==> src/rtl/obuft_shift_driver.sv <==
// -----------------------------------------------------------------------------
// obuft_shift_driver
//
// Parallel-to-serial driver feeding the I/T pins of a tri-state output buffer
// on a half-duplex single-wire pin. A word accepted over the READY/LOAD
// handshake is sent as one frame:
//   LEAD*DIV cycles of IDLE_LVL, WIDTH bits MSB-first (DIV cycles each),
//   TAIL*DIV cycles of IDLE_LVL.
// Outside a frame the pin is released (T=1) and I rests at IDLE_LVL.
//
// Handshake: a word is taken on any rising edge of C where READY=1 and
// LOAD=1. READY is high only while idle. LOAD seen while READY=0 is dropped:
// there is no queuing and no error flag. The cycle that carries the DONE
// pulse is itself idle, so a new LOAD there is accepted. This gives the
// minimum one-cycle high-Z turnaround between frames.
//
// Ports:
//   C     in   clock, rising edge
//   R     in   synchronous active-high reset; overrides LOAD
//   D     in   frame data, sampled at acceptance
//   LOAD  in   request to start a frame
//   READY out  idle, LOAD will be accepted
//   BUSY  out  frame in progress (pin driven)
//   DONE  out  one-cycle pulse on the first idle cycle after a frame
//   I     out  buffer data input
//   T     out  buffer tri-state control (1 = high-Z)
// -----------------------------------------------------------------------------
module obuft_shift_driver #(
  parameter int   WIDTH    = 8,
  parameter int   DIV      = 4,
  parameter int   LEAD     = 1,
  parameter int   TAIL     = 1,
  parameter logic IDLE_LVL = 1'b1
) (
  input  logic             C,
  input  logic             R,
  input  logic [WIDTH-1:0] D,
  input  logic             LOAD,
  output logic             READY,
  output logic             BUSY,
  output logic             DONE,
  output logic             I,
  output logic             T
);

  localparam int DW    = (DIV > 1) ? $clog2(DIV) : 1;
  localparam int MAXP0 = (WIDTH > LEAD) ? WIDTH : LEAD;
  localparam int MAXP  = (MAXP0 > TAIL) ? MAXP0 : TAIL;
  localparam int CW    = $clog2(MAXP + 1);

  localparam logic [DW-1:0] DIV_LAST   = DW'(DIV - 1);
  localparam logic [CW-1:0] LEAD_LAST  = CW'((LEAD > 0) ? LEAD - 1 : 0);
  localparam logic [CW-1:0] WIDTH_LAST = CW'(WIDTH - 1);
  localparam logic [CW-1:0] TAIL_LAST  = CW'((TAIL > 0) ? TAIL - 1 : 0);

  typedef enum logic [1:0] {
    ST_IDLE  = 2'd0,
    ST_LEAD  = 2'd1,
    ST_SHIFT = 2'd2,
    ST_TAIL  = 2'd3
  } state_t;

  state_t           state_q, state_d;
  logic [WIDTH-1:0] sr_q, sr_d;
  logic [DW-1:0]    div_q, div_d;
  logic [CW-1:0]    cnt_q, cnt_d;
  logic             done_d;
  logic             period_end;
  logic             t_d;
  logic             i_d;

  // Last clock cycle of the current bit period.
  assign period_end = (div_q == DIV_LAST);

  always_comb begin
    state_d = state_q;
    sr_d    = sr_q;
    div_d   = div_q;
    cnt_d   = cnt_q;
    done_d  = 1'b0;

    case (state_q)
      ST_IDLE: begin
        div_d = '0;
        cnt_d = '0;
        if (LOAD) begin
          sr_d    = D;
          state_d = (LEAD > 0) ? ST_LEAD : ST_SHIFT;
        end
      end

      ST_LEAD: begin
        div_d = period_end ? '0 : div_q + DW'(1);
        if (period_end) begin
          if (cnt_q == LEAD_LAST) begin
            cnt_d   = '0;
            state_d = ST_SHIFT;
          end else begin
            cnt_d = cnt_q + CW'(1);
          end
        end
      end

      ST_SHIFT: begin
        div_d = period_end ? '0 : div_q + DW'(1);
        if (period_end) begin
          sr_d = sr_q << 1;
          if (cnt_q == WIDTH_LAST) begin
            cnt_d = '0;
            if (TAIL > 0) begin
              state_d = ST_TAIL;
            end else begin
              state_d = ST_IDLE;
              done_d  = 1'b1;
            end
          end else begin
            cnt_d = cnt_q + CW'(1);
          end
        end
      end

      ST_TAIL: begin
        div_d = period_end ? '0 : div_q + DW'(1);
        if (period_end) begin
          if (cnt_q == TAIL_LAST) begin
            cnt_d   = '0;
            state_d = ST_IDLE;
            done_d  = 1'b1;
          end else begin
            cnt_d = cnt_q + CW'(1);
          end
        end
      end

      default: begin
        state_d = ST_IDLE;
      end
    endcase

    // Pin outputs are derived from the next state so they can be flopped
    // alongside it. The pad never sees a combinational path from the inputs.
    t_d = (state_d == ST_IDLE);
    i_d = (state_d == ST_SHIFT) ? sr_d[WIDTH-1] : IDLE_LVL;
  end

  always_ff @(posedge C) begin
    if (R) begin
      state_q <= ST_IDLE;
      sr_q    <= '0;
      div_q   <= '0;
      cnt_q   <= '0;
      T       <= 1'b1;
      I       <= IDLE_LVL;
      READY   <= 1'b1;
      BUSY    <= 1'b0;
      DONE    <= 1'b0;
    end else begin
      state_q <= state_d;
      sr_q    <= sr_d;
      div_q   <= div_d;
      cnt_q   <= cnt_d;
      T       <= t_d;
      I       <= i_d;
      READY   <= t_d;
      BUSY    <= ~t_d;
      DONE    <= done_d;
    end
  end

endmodule

==> config.mk <==
export PLATFORM = ihp-sg13g2
export DESIGN_NAME = obuft_shift_driver
export DESIGN_NICKNAME = d
export VERILOG_FILES = /design/src/rtl/obuft_shift_driver.sv
export SDC_FILE = /design/constraint.sdc
export NUM_CORES = 1
export LEC_CHECK = 0
export BUFFER_PORTS_ARGS = -buffer_cell sg13g2_buf_2
export CAP_MARGIN = 20
export CORE_UTILIZATION = 35
export DETAILED_ROUTE_END_ITERATION = 10
export PLACE_DENSITY = 0.57
export REMOVE_ABC_BUFFERS = 1
export SETUP_SLACK_MARGIN = 0.05
export SLEW_MARGIN = 0
export SYNTH_ARGS = -nofsm -noshare
export SYNTH_HDL_FRONTEND = slang
export SYNTH_SLANG_ARGS = --single-unit
==> constraint.sdc <==
create_clock -name C -period 1.2 [get_ports C]
set_input_delay 0.24 -clock C [delete_from_list [all_inputs] [get_ports C]]
set_output_delay 0.24 -clock C [all_outputs]
set_load 0.01 [all_outputs]
==> summary.md, run 1 <==
| Metric | Value |
|---|---|
| Reg clk slew, reported paths | 0.06 ns |
| Fin area | about 2000 sq um |
| CP required | 1.26 ns |
| Top Family by Delay on Critical Path | simple AND/OR/NAND/NOR gates |
| Clock Sinks | 20 |
| Fin cells | 131 |
| Final setup vio count | 0 |
| Final TNS setup | 0 ns |
| Status | finished clean |
| XOR/XNOR share of the synthesized area | ~3.4% |
| Overall Global Routing Usage | between 3 and 4% |
| Max Cap Viol | 0 |
| Remaining DRCs | 0 |
| Core area | 4700 sq um |
| Top cell type's share of synthesized area | 57.9% |
| Mux contribution to synthesized area | 2.14% |
| Buf/Inv on CP | 1 |
| Clock skew | 0.00867 ns |
| Hold crit path type | in -> reg |
| Post-synthesis average cell area | about 18 sq um |
| DRT iter0 DRCs | 39 |
| CTS Buf Count | 5 |
| Final min period | between 1 and 1.5 ns |
| Hold Crit Depth | 2 |
| WL per Instance | just under 20 microns |
| Worst vdd ir | approximately 0.0039 V |
| CTS tree | built |
| Critical-path top delay cell | dfrbpq_1 |
| Unrepaired setup endpoints after global routing | false |
| Yosys reg bits | 20 |
| Crit Path Max Fanout | 8 |
| Synth area leader | dfrbpq_1 |
| P_leak | 172 nW |
| WL Metal2 | 1350 microns |
| Mapped Cells | 93 |
| Cell Pwr Density | around 610 nW/um^2 |
| Commonest cells post-synth | 20 x dfrbpq_1, 10 x a21oi_1, 9 x nand2_1, 9 x nor2_1, 8 x a22oi_1 |
| Synth-to-Final Area Change | 18.1% |
| Die area | 10900 sq um |
| Overall die width | roughly 100 microns |
| Slew @ Worst Pin | 0.320 ns |
| R2R depth | 5 |
| Clock Tree Buf Depth | 2 |
| Final Hold Vio Count | 0 |
| Placed inst area | 1940 sq um |
| Initial Util | 36.0% |
| CP Capture Type | flop |
| Vias in the first global route | 740 |
| Unique masters post-synth | 25 |
| H-tree Lvls | 2 |
| Die Ht | 105 microns |
| WL Metal3 | between 1000 and 1500 microns |
| Worst path arrival time | 1.11 ns |
| Port bufs | 15 |
| Worst-path cell chain | nor2b_1 -> and2_1 -> buf_1 -> a22oi_1 -> a21oi_1 |
| Post-synth top flop | dfrbpq_1 |
| Antenna violations before repair | 0 |
| Relative slew slack | 87.2% |
| Latest clock arrival within the worst-skew pair | approximately 0.19 ns |
| Global-route wire length before repair | 4150 microns |
| Routed wl Metal4 | 14 microns |
| Fillers | around 310 |
| Hold_ws | 0.217 ns |
| Synth top area cells | dfrbpq_1 58%, a21oi_1 5.4%, a22oi_1 5.1% |
| IO Pins | 16 |
| Element type at the critical path start | flop |
| Total gr overflow | 0 |
| Vias after detailed routing | 709 |
| Compound-Gate Fraction of Synth Area | 13.5% |
| Nets | around 140 |
| Area share of and/or/nand/nor cells after synthesis | approximately a fifth |
| Largest family of logic cells by synthesized area | simple AND/OR/NAND/NOR gates |
| Routed WL | around 2600 microns |
| N_diodes | 0 |
| Largest net degree at the start of global routing | 9 |
| Count leader, synth | dfrbpq_1 |
| Fin. max-slew vios | 0 |
| DR pass1 iterations | 4 |
| Register area share after synthesis | 57.9% |
| Final ANT Viol Nets | 0 |
| Synth warn | 1 |
| Placed Instances | 125 |
| Fmax | between 900 and 1000 MHz |
| Root Buffer | buf_2 |
| HPWL after detailed placement | 1920 microns |
| Post-Syn Area | 1690 sq um |
| Max-fanout violation count | 0 |
| Cell depth of the worst setup path | 5 |
| CP Class | reg -> reg |
| GP Congestion | 0.491 |
| Overall Power | around 1.2 mW |
| Well-Tap Cells | 0 |
| Vias/cell | 5.41 |
| Critical path's largest stage delay | approximately 0.25 ns |
| Tcrit/Tclk final | 87.2% |
| Layout cell share with drive strength beyond 1 | 16.8% |
| Floorplan row count | 18 |
-- cells by family after synthesis --
group / count (synthesis)
compound gates: 22
xor+xnor: 4
buf+inv: 7
flops: 20
mux: 2
other cells: 1
simple gates: 37
-- routing by layer --
metal | track usage (%) | share of wire, % | vias to the layer above
Metal2 | 8.80 | 53 | 307
Metal5 | 0 | 0 | -
Metal3 | 5.97 | 47 | 6
Metal4 | 0 | 0.55 | 0
Metal1 | - | - | 396
-- final cells by class --
cell class / instances / area [sq um] / area share (%)
repair buffers: 19 / 167 / 8.35
flip-flops and latches: 20 / 980 / 49.0
inverters: 2 / 10.9 / 0.544
multi-input cells: 65 / 651 / 32.6
clock buffers: 5 / 45.4 / 2.27
tie cells: 20 / 145 / 7.26
-- repair_timing --
item	4_1_cts	5_1_grt
gates resized for setup	0	1
endpoints found under the setup margin	0	3
hold buffers	0	0
setup buffers	0	1
-- registers in the layout (all words and copies together) (netlist names) --
signal and flops:
cnt_q 4, BUSY 1, T 1, DONE 1, sr_q 8, I 1, state_q 2, div_q 2
-- worst register-to-register path, stage delays in order, from the launching register on --
cell      delay (ns)
dfrbpq_1        0.25
nor2b_1         0.17
and2_1          0.13
buf_1           0.16
a22oi_1         0.11
a21oi_1         0.09
-- stage by stage --
| stage | setup WS, ns | utilization [%] |
|---|---|---|
| 2_1_floorplan | 0.254 | - |
| 3_3_place_gp | 0.186 | 41.2 |
| 3_5_place_dp | 0.184 | 41.2 |
| 4_1_cts | 0.143 | 42.2 |
| 5_1_grt | 0.0687 | 42.5 |
| 6_report | 0.154 | 42.5 |
-- path summary, 6_finish.rpt --
path | slack [ns] | start | endpoint
max reg2reg | 0.15 | state_q[1] | sr_q[2]
min reg2reg | 0.30 | div_q[0] | div_q[0]
max | 0.15 | state_q[1] | sr_q[2]
min | 0.22 | R | cnt_q[3]
-- layout by cell type (no fill, tap or decap), types with 3 or more instances in the layout --
master / count
nor2_1: 9
and2_1: 4
buf_2: 21
nand2_1: 9
a22oi_1: 8
a21oi_1: 10
tiehi: 20
nor2b_1: 3
buf_1: 3
dfrbpq_1: 20
-- power by group --
group	internal, mW	switching [mW]
combinational	0.0304	0.0418
sequential	0.920	0.00948
clock	0.0828	0.134
total	1.03	0.185
Power figures use the tool's default switching activity.
==> run 2: changes to the inputs <==
--- a/config.mk
+++ b/config.mk
@@ -5,6 +5,7 @@
 export SDC_FILE = /design/constraint.sdc
 export NUM_CORES = 1
 export LEC_CHECK = 0
+export ABC_AREA = 1
 export BUFFER_PORTS_ARGS = -buffer_cell sg13g2_buf_2
 export CAP_MARGIN = 20
 export CORE_UTILIZATION = 35
==> run 2 against run 1 <==
Clock skew grew 0.0019 ns. Worst setup slack improved by 0.055 ns. Sequential share of layout area increased by 0.22 points. Combinational power grew 5.4%. Cell count is 9.2% higher. Sequential cell count unchanged. Largest power group unchanged. Hold slack better by 0.0032 ns. Area after synthesis decreased by 1.7%. Critical path type unchanged. Largest cell class unchanged.
==> summary.md, run 2 <==
| Metric | Value |
|---|---|
| CP Capture Type | flop |
| CTS tree | built |
| Placed inst area | 1950 sq um (+0.37%) |
| HPWL after detailed placement | 2080 microns (+8.3%) |
| Top Family by Delay on Critical Path | simple AND/OR/NAND/NOR gates |
| Final setup vio count | 0 (unchanged) |
| Initial Util | 37.7% (+1.7 points) |
| Element type at the critical path start | flop |
| Remaining DRCs | 0 (unchanged) |
| Overall Global Routing Usage | 3.96% (+0.35 points) |
| Final ANT Viol Nets | 0 (unchanged) |
| Clock skew | 0.0106 ns (+0.00188 ns) |
| Die area | 10800 sq um (-1.1%) |
| Post-cts repair resize count | 0 (unchanged) |
| Register area share after synthesis | 58.9% (+1.0 points) |
| Floorplan row count | 17 (-1) |
| Critical path's largest stage delay | 0.24 ns (about the same) |
| Max Cap Viol | 0 (unchanged) |
| Largest net degree at the start of global routing | 8 (-1) |
| Port bufs | 15 (unchanged) |
| Fin cells | 143 (+9.2%) |
| Root Buffer | buf_2 |
| Hold crit path type | in -> reg |
| CP required | 1.27 ns (about the same) |
| Unrepaired setup endpoints after global routing | false |
| Vias in the first global route | 780 (+5.4%) |
| Latest clock arrival within the worst-skew pair | 0.20 ns (about the same) |
| Mapped Cells | 103 (+11%) |
| Relative slew slack | 89.3% (+2.1 points) |
| Core area | 4410 sq um (-6.2%) |
| Die Ht | 104 microns (-0.57%) |
| Fin. max-slew vios | 0 (unchanged) |
| CTS Buf Count | 5 (unchanged) |
| Worst path arrival time | 1.06 ns (-0.05 ns) |
| Synth top area cells | dfrbpq_1 59%, nand2_1 7.9%, a21oi_1 6.0% |
| IO Pins | 16 (unchanged) |
| Top reg by flops | sr_q |
| Global-route wire length before repair | 4540 microns (+9.4%) |
| Flop pwr share | 75.5% (-0.8 points) |
| Count leader, synth | dfrbpq_1 |
| Status | finished clean |
| Cell-internal power | 1.03 mW (about the same) |
| GP Congestion | 0.471 (-4.0%) |
| CP Class | reg -> reg |
| Antenna violations before repair | 0 (unchanged) |
| WL per Instance | 18.5 microns (-5.2%) |
| Most frequent cells in the layout | 20 x dfrbpq_1, 20 x tiehi, 20 x buf_2 |
| Worst-path cell chain | nand2_2 -> nor3_2 -> buf_1 -> a22oi_1 -> a21oi_1 |
| Post-synth top flop | dfrbpq_1 |
| Post-synthesis average cell area | 16.2 sq um (-11%) |
| DRT iter0 DRCs | 40 (+2.6%) |
| H-tree Lvls | 2 (unchanged) |
| Nets | 156 (+8.3%) |
| Total gr overflow | 0 (unchanged) |
| Synth area leader | dfrbpq_1 |
| Final TNS setup | 0 ns (unchanged) |
| Yosys reg bits | 20 (unchanged) |
| Clock Sinks | 20 (unchanged) |
| Switch share | 15.9% (+0.69 points) |
| DR pass1 iterations | 4 (unchanged) |
| Final min period | 0.991 ns (-0.0552 ns) |
| Fin area | 1990 sq um (-0.45%) |
| Layout cell share with drive strength beyond 1 | 18.9% (+2.1 points) |
| Clock Tree Buf Depth | 2 (unchanged) |
| Final Hold Vio Count | 0 (unchanged) |
| Worst vdd ir | 0.00346 V (-11%) |
| Max reg flops | 8 (unchanged) |
| Clk pwr share | 18.3% (+0.5 points) |
| Slew @ Worst Pin | 0.268 ns (-0.0523 ns) |
| Synth-to-Final Area Change | 19.6% |
| P_leak | 154 nW (-11%) |
| Critical-path top delay cell | nor3_2 |
| Crit Path Max Fanout | 7 (-1) |
| Buf/Inv on CP | 1 (unchanged) |
| # Post-CTS Setup Buffers | 0 (unchanged) |
| N_diodes | 0 (unchanged) |
| Max-fanout violation count | 0 (unchanged) |
| Tcrit/Tclk final | 82.6% (-4.6 points) |
| Placed Instances | 138 (+10%) |
| Cell Pwr Density | 618 nW/um^2 (+1.3%) |
| Post-Syn Area | 1660 sq um (-1.7%) |
| Routed WL | 2650 microns (+3.4%) |
| Reg clk slew, reported paths | 0.07 ns (about the same) |
| Psw | 0.195 mW (+5.5%) |
| Biggest regs | sr_q: 8 flops, cnt_q: 4 flops |
| Commonest cells post-synth | 20 x dfrbpq_1, 18 x nand2_1, 13 x nor2_1, 11 x a21oi_1, 11 x inv_1 |
| Unique masters post-synth | 19 (-24%) |
| Logic pwr share | 6.2% (+0.3 points) |
| CTS Hold Bufs | 0 (unchanged) |
| Synth warn | 1 (unchanged) |
| Overall die width | 104 microns (-0.57%) |
| Vias/cell | 5.12 (-5.4%) |
| Top cell type's share of synthesized area | 58.9% (+1.0 points) |
| Well-Tap Cells | 0 (unchanged) |
| Vias after detailed routing | 732 (+3.2%) |
| Fmax | 1010 MHz (+5.6%) |
## run 2: changes by cell type after synthesis, moves of 4 or more
cell,previous run,this run
inv_1,2,11
nand2_1,9,18
and2_1,4,0
nor2_1,9,13
## run 2: routing by layer
metal | routed length, microns | vias to the layer above | GRT usage, %
Metal1 | - | 411 | -
Metal2 | 1370 | 311 | 10.3
Metal3 | 1190 | 10 | 6.06
Metal4 | 86 | 0 | 0
Metal5 | 0 | - | 0
## run 2: final cells by class
class,count,area [sq um]
inverter,12,67.1
fill,290,2420
timing repair buffer,18,158
sequential,20,980
multi-input combinational,68,595
clock buffer,5,45.4
tie,20,145
## run 2: cells by family (layout without fill, tap and decap cells)
group | Yosys count | after routing | synth area share, %
AND/OR/NAND/NOR | 47 | 47 | 23.6
buffers and inverters | 14 | 35 | 4.91
flip-flops | 20 | 20 | 58.9
AO/OA/AOI/OAI | 21 | 21 | 12.2
other | 1 | 20 | 0.436
## run 2: worst paths after layout
kind	startpoint	end	slack (ns)	cells past startpoint
min reg2reg	div_q[0]	div_q[0]	0.29	1
max	div_q[0]	sr_q[2]	0.21	5
min	R	sr_q[3]	0.22	2
max reg2reg	div_q[0]	sr_q[2]	0.21	5
## run 2: through the flow
stage	worst slack (ns)	power (mW)	hold slack [ns]	util (%)
4_1_cts	0.196	1.24	0.215	45.1
6_report	0.209	1.23	0.220	45.1
2_1_floorplan	0.354	0.988	0.257	-
3_5_place_dp	0.231	1.02	0.275	44.1
5_1_grt	0.0865	1.28	0.208	45.1
3_3_place_gp	0.244	1.02	0.269	44.1
## run 2: worst reg2reg max path, stage delays in order, from the launching register on
cell and delay, ns:
dfrbpq_1 0.22, nand2_2 0.09, nor3_2 0.24, buf_1 0.18, a22oi_1 0.07, a21oi_1 0.07
## run 2: power by group through the flow
stage	Combinational, mW	Clock, mW	Sequential, mW
after floorplan	0.0440	0	0.944
after global placement	0.0755	0	0.944
after detailed placement	0.0765	0	0.944
after CTS	0.0769	0.237	0.928
after global routing	0.0875	0.265	0.928
final	0.0762	0.225	0.929
==> run 3: changes to the inputs <==
--- a/config.mk
+++ b/config.mk
@@ -10,7 +10,7 @@
 export CAP_MARGIN = 20
 export CORE_UTILIZATION = 35
 export DETAILED_ROUTE_END_ITERATION = 10
-export PLACE_DENSITY = 0.57
+export PLACE_DENSITY = 0.59
 export REMOVE_ABC_BUFFERS = 1
 export SETUP_SLACK_MARGIN = 0.05
 export SLEW_MARGIN = 0
==> constraint.sdc (replaced) <==
create_clock -name C -period 0.87 [get_ports C]
set_input_delay 0.174 -clock C [delete_from_list [all_inputs] [get_ports C]]
set_output_delay 0.174 -clock C [all_outputs]
set_load 0.01 [all_outputs]
==> run 3 against run 2 <==
The flow now finishes with violations (negative setup slack). Clock skew is 0.0024 ns lower. Design area is 12% higher. Cell count up 12%. Maximum frequency up 12%. Combinational power up 76%. Die area unchanged. Sequential power up 38%. Sequential share of layout area decreased by 4.8 points. Wire length up 11%. Non-clock buffer count increased by 17. Utilization is 5.2 points higher. Largest cell class unchanged.
==> summary.md, run 3 (synthesis results as in run 2) <==
| Metric | Value |
|---|---|
| CTS tree | built |
| Failing checks | negative setup slack |
| Core area | 4410 sq um (unchanged) |
| Total gr overflow | 0 (unchanged) |
| Fin worst setup slack | -0.0161 ns (-0.225 ns) |
| Most common cell after layout, fill and taps aside | buf_2 |
| Critical path's largest stage delay | 0.20 ns (-0.04 ns) |
| Max reg flops | 8 (unchanged) |
| Remaining DRCs | 0 (unchanged) |
| WL Metal2 | 1560 microns (+14%) |
| Top reg by flops | sr_q |
| Final Hold Vio Count | 0 (unchanged) |
| Switch share | 15.9% (about the same) |
| Fin. max-slew vios | 0 (unchanged) |
| Root Buffer | buf_2 |
| Critical-path top delay cell | dfrbpq_1 |
| CP most frequent cell | buf_8 |
| Vias after detailed routing | 815 (+11%) |
| Flop pwr share | 74.7% (-0.8 points) |
| DR pass1 iterations | 4 (unchanged) |
| Relative slew slack | 92.8% (+3.5 points) |
| R2R depth | 6 (+1) |
| Crit Path Max Fanout | 8 (+1) |
| Element type at the critical path start | flop |
| Unrepaired setup endpoints after global routing | true |
| Fmax | 1130 MHz (+12%) |
| DRT iter0 DRCs | 47 (+18%) |
| CP Class | reg -> reg |
| Final setup vio count | 3 (+3) |
| Hold crit path type | in -> reg |
| Final min period | 0.886 ns (-0.105 ns) |
| CTS Buf Count | 5 (unchanged) |
| CTS Hold Bufs | 0 (unchanged) |
| Well-Tap Cells | 0 (unchanged) |
| H-tree Lvls | 2 (unchanged) |
| Overall Global Routing Usage | 4.15% (+0.19 points) |
| Max-fanout violation count | 0 (unchanged) |
| Vias in the first global route | 857 (+9.9%) |
| Biggest regs | sr_q: 8 flops, cnt_q: 4 flops |
| IO Pins | 16 (unchanged) |
| Most frequent cells in the layout | 22 x buf_2, 20 x tiehi, 16 x dfrbpq_1, 16 x nand2_1, 15 x buf_1 |
| Vias/cell | 5.09 (-0.49%) |
| Reg clk slew, reported paths | 0.06 ns (about the same) |
| Clock skew | 0.00816 ns (-0.00239 ns) |
| Routed WL | 2950 microns (+11%) |
| Reg-to-Reg End | sr_q[1] |
| Tcrit/Tclk final | 102% (+19 points) |
| Synth-to-Final Area Change | 33.5% |
| Clock Tree Buf Depth | 2 (unchanged) |
| Port bufs | 15 (unchanged) |
| CP required | 0.92 ns (-0.35 ns) |
| Die area | 10800 sq um (unchanged) |
| Psw | 0.273 mW (+40%) |
| WL Metal3 | 1330 microns (+12%) |
| Clock Sinks | 20 (unchanged) |
| Latest clock arrival within the worst-skew pair | 0.19 ns (about the same) |
| Routed wl Metal4 | 42 microns (-51%) |
| Initial Util | 37.7% (unchanged) |
| Final ANT Viol Nets | 0 (unchanged) |
| Floorplan row count | 17 (unchanged) |
| Status | complete, but fails checks |
| Antenna violations before repair | 0 (unchanged) |
| N_diodes | 0 (unchanged) |
| Die Ht | 104 microns (unchanged) |
| Layout cell share with drive strength beyond 1 | 29.4% (+10 points) |
| Cell Pwr Density | 774 nW/um^2 (+25%) |
| CP Capture Type | flop |
| P_leak | 144 nW (-6.3%) |
| Worst-path cell chain | nand2_2 -> nor3_2 -> buf_8 -> buf_8 -> a22oi_1 -> a21oi_1 |
| Reg-to-reg startpoint | div_q[0] |
| GP Congestion | 0.472 (about the same) |
| HPWL after detailed placement | 2170 microns (+4.2%) |
| Logic pwr share | 7.8% (+1.6 points) |
| Cell-internal power | 1.45 mW (+40%) |
| Placed inst area | 2060 sq um (+5.8%) |
| Clk pwr share | 17.5% (-0.8 points) |
| Nets | 173 (+11%) |
| CP endpoint | sr_q[1] |
| Global-route wire length before repair | 4740 microns (+4.4%) |
| Largest net degree at the start of global routing | 9 (+1) |
| Worst path arrival time | 0.94 ns (-0.12 ns) |
| Final TNS setup | -0.0401 ns (-0.0401 ns) |
| Worst Setup SP | div_q[0] |
| Fin area | 2220 sq um (+12%) |
| R2R setup slack | -0.02 ns (-0.23 ns) |
| Worst vdd ir | 0.00545 V (+57%) |
| WL per Instance | 18.4 microns (-0.57%) |
| Overall die width | 104 microns (unchanged) |
| Fillers | 272 (-6.2%) |
| Max Cap Viol | 0 (unchanged) |
| Slew @ Worst Pin | 0.180 ns (-0.0882 ns) |
run 3: cell count changes in the layout (fill, tap and decap cells not counted), moves of 3 or more:
| cell | before | now |
|---|---|---|
| buf_1 | 3 | 15 |
| buf_8 | 0 | 3 |
| nor2_1 | 13 | 9 |
| dfrbpq_1 | 20 | 16 |
| nor2_2 | 2 | 6 |
| dfrbpq_2 | 0 | 4 |
run 3: layout make-up:
class	count	area [sq um]	share of cell area, %
Sequential cell	20	987	44.4
Clock buffer	5	45.4	2.04
Multi-Input combinational cell	68	635	28.6
Tie cell	20	145	6.54
Inverter	12	74.4	3.35
Timing Repair Buffer	35	334	15.0
run 3: worst min-delay path by stage:
| stage | start | to | depth (start not counted) |
|---|---|---|---|
| final | R | sr_q[3] | 2 |
| after global routing | R | sr_q[3] | 2 |
| after global placement | sr_q[3] | sr_q[3] | 2 |
| after detailed placement | sr_q[3] | sr_q[3] | 2 |
| after CTS | R | sr_q[3] | 2 |
| after floorplan | R | sr_q[1] | 1 |
run 3: what timing repair did:
item,CTS,global route
pin swaps,2,2
gates resized for setup,12,7
endpoints found under the setup margin,14,17
setup buffers,4,3
run 3: layer usage:
metal	up-vias	global-route usage, %	part of all wire (%)
Metal5	-	0	0.54
Metal3	11	7.10	45
Metal4	2	0	1.4
Metal1	447	-	-
Metal2	355	9.83	53
run 3: stage by stage:
step	util, %	worst slack, ns	power [mW]	hold WS [ns]	std cells
finish	50.3	-0.0161	1.72	0.127	160
global route	50.3	-0.0893	1.79	0.102	160
CTS	49.3	-0.0138	1.73	0.110	158
detailed placement	46.6	-0.0248	1.42	0.298	149
global placement	46.6	-0.0203	1.42	0.289	149
floorplan	-	0.0244	1.36	0.227	120
run 3: worst max-delay path: cells and delay by family, from the launching register on:
family | cells | cell delay, ns
buffers and inverters | 2 | 0.19
and+or+nand+nor | 2 | 0.22
AOI/OAI and AO/OA | 2 | 0.15
DFF | 1 | 0.20
run 3: power by group through the flow:
stage	sequential [mW]	combinational, mW	clock (mW)
finish	1.28	0.134	0.301
global route	1.28	0.150	0.360
CTS	1.28	0.125	0.320
detailed placement	1.30	0.118	0
global placement	1.30	0.117	0
floorplan	1.30	0.0607	0
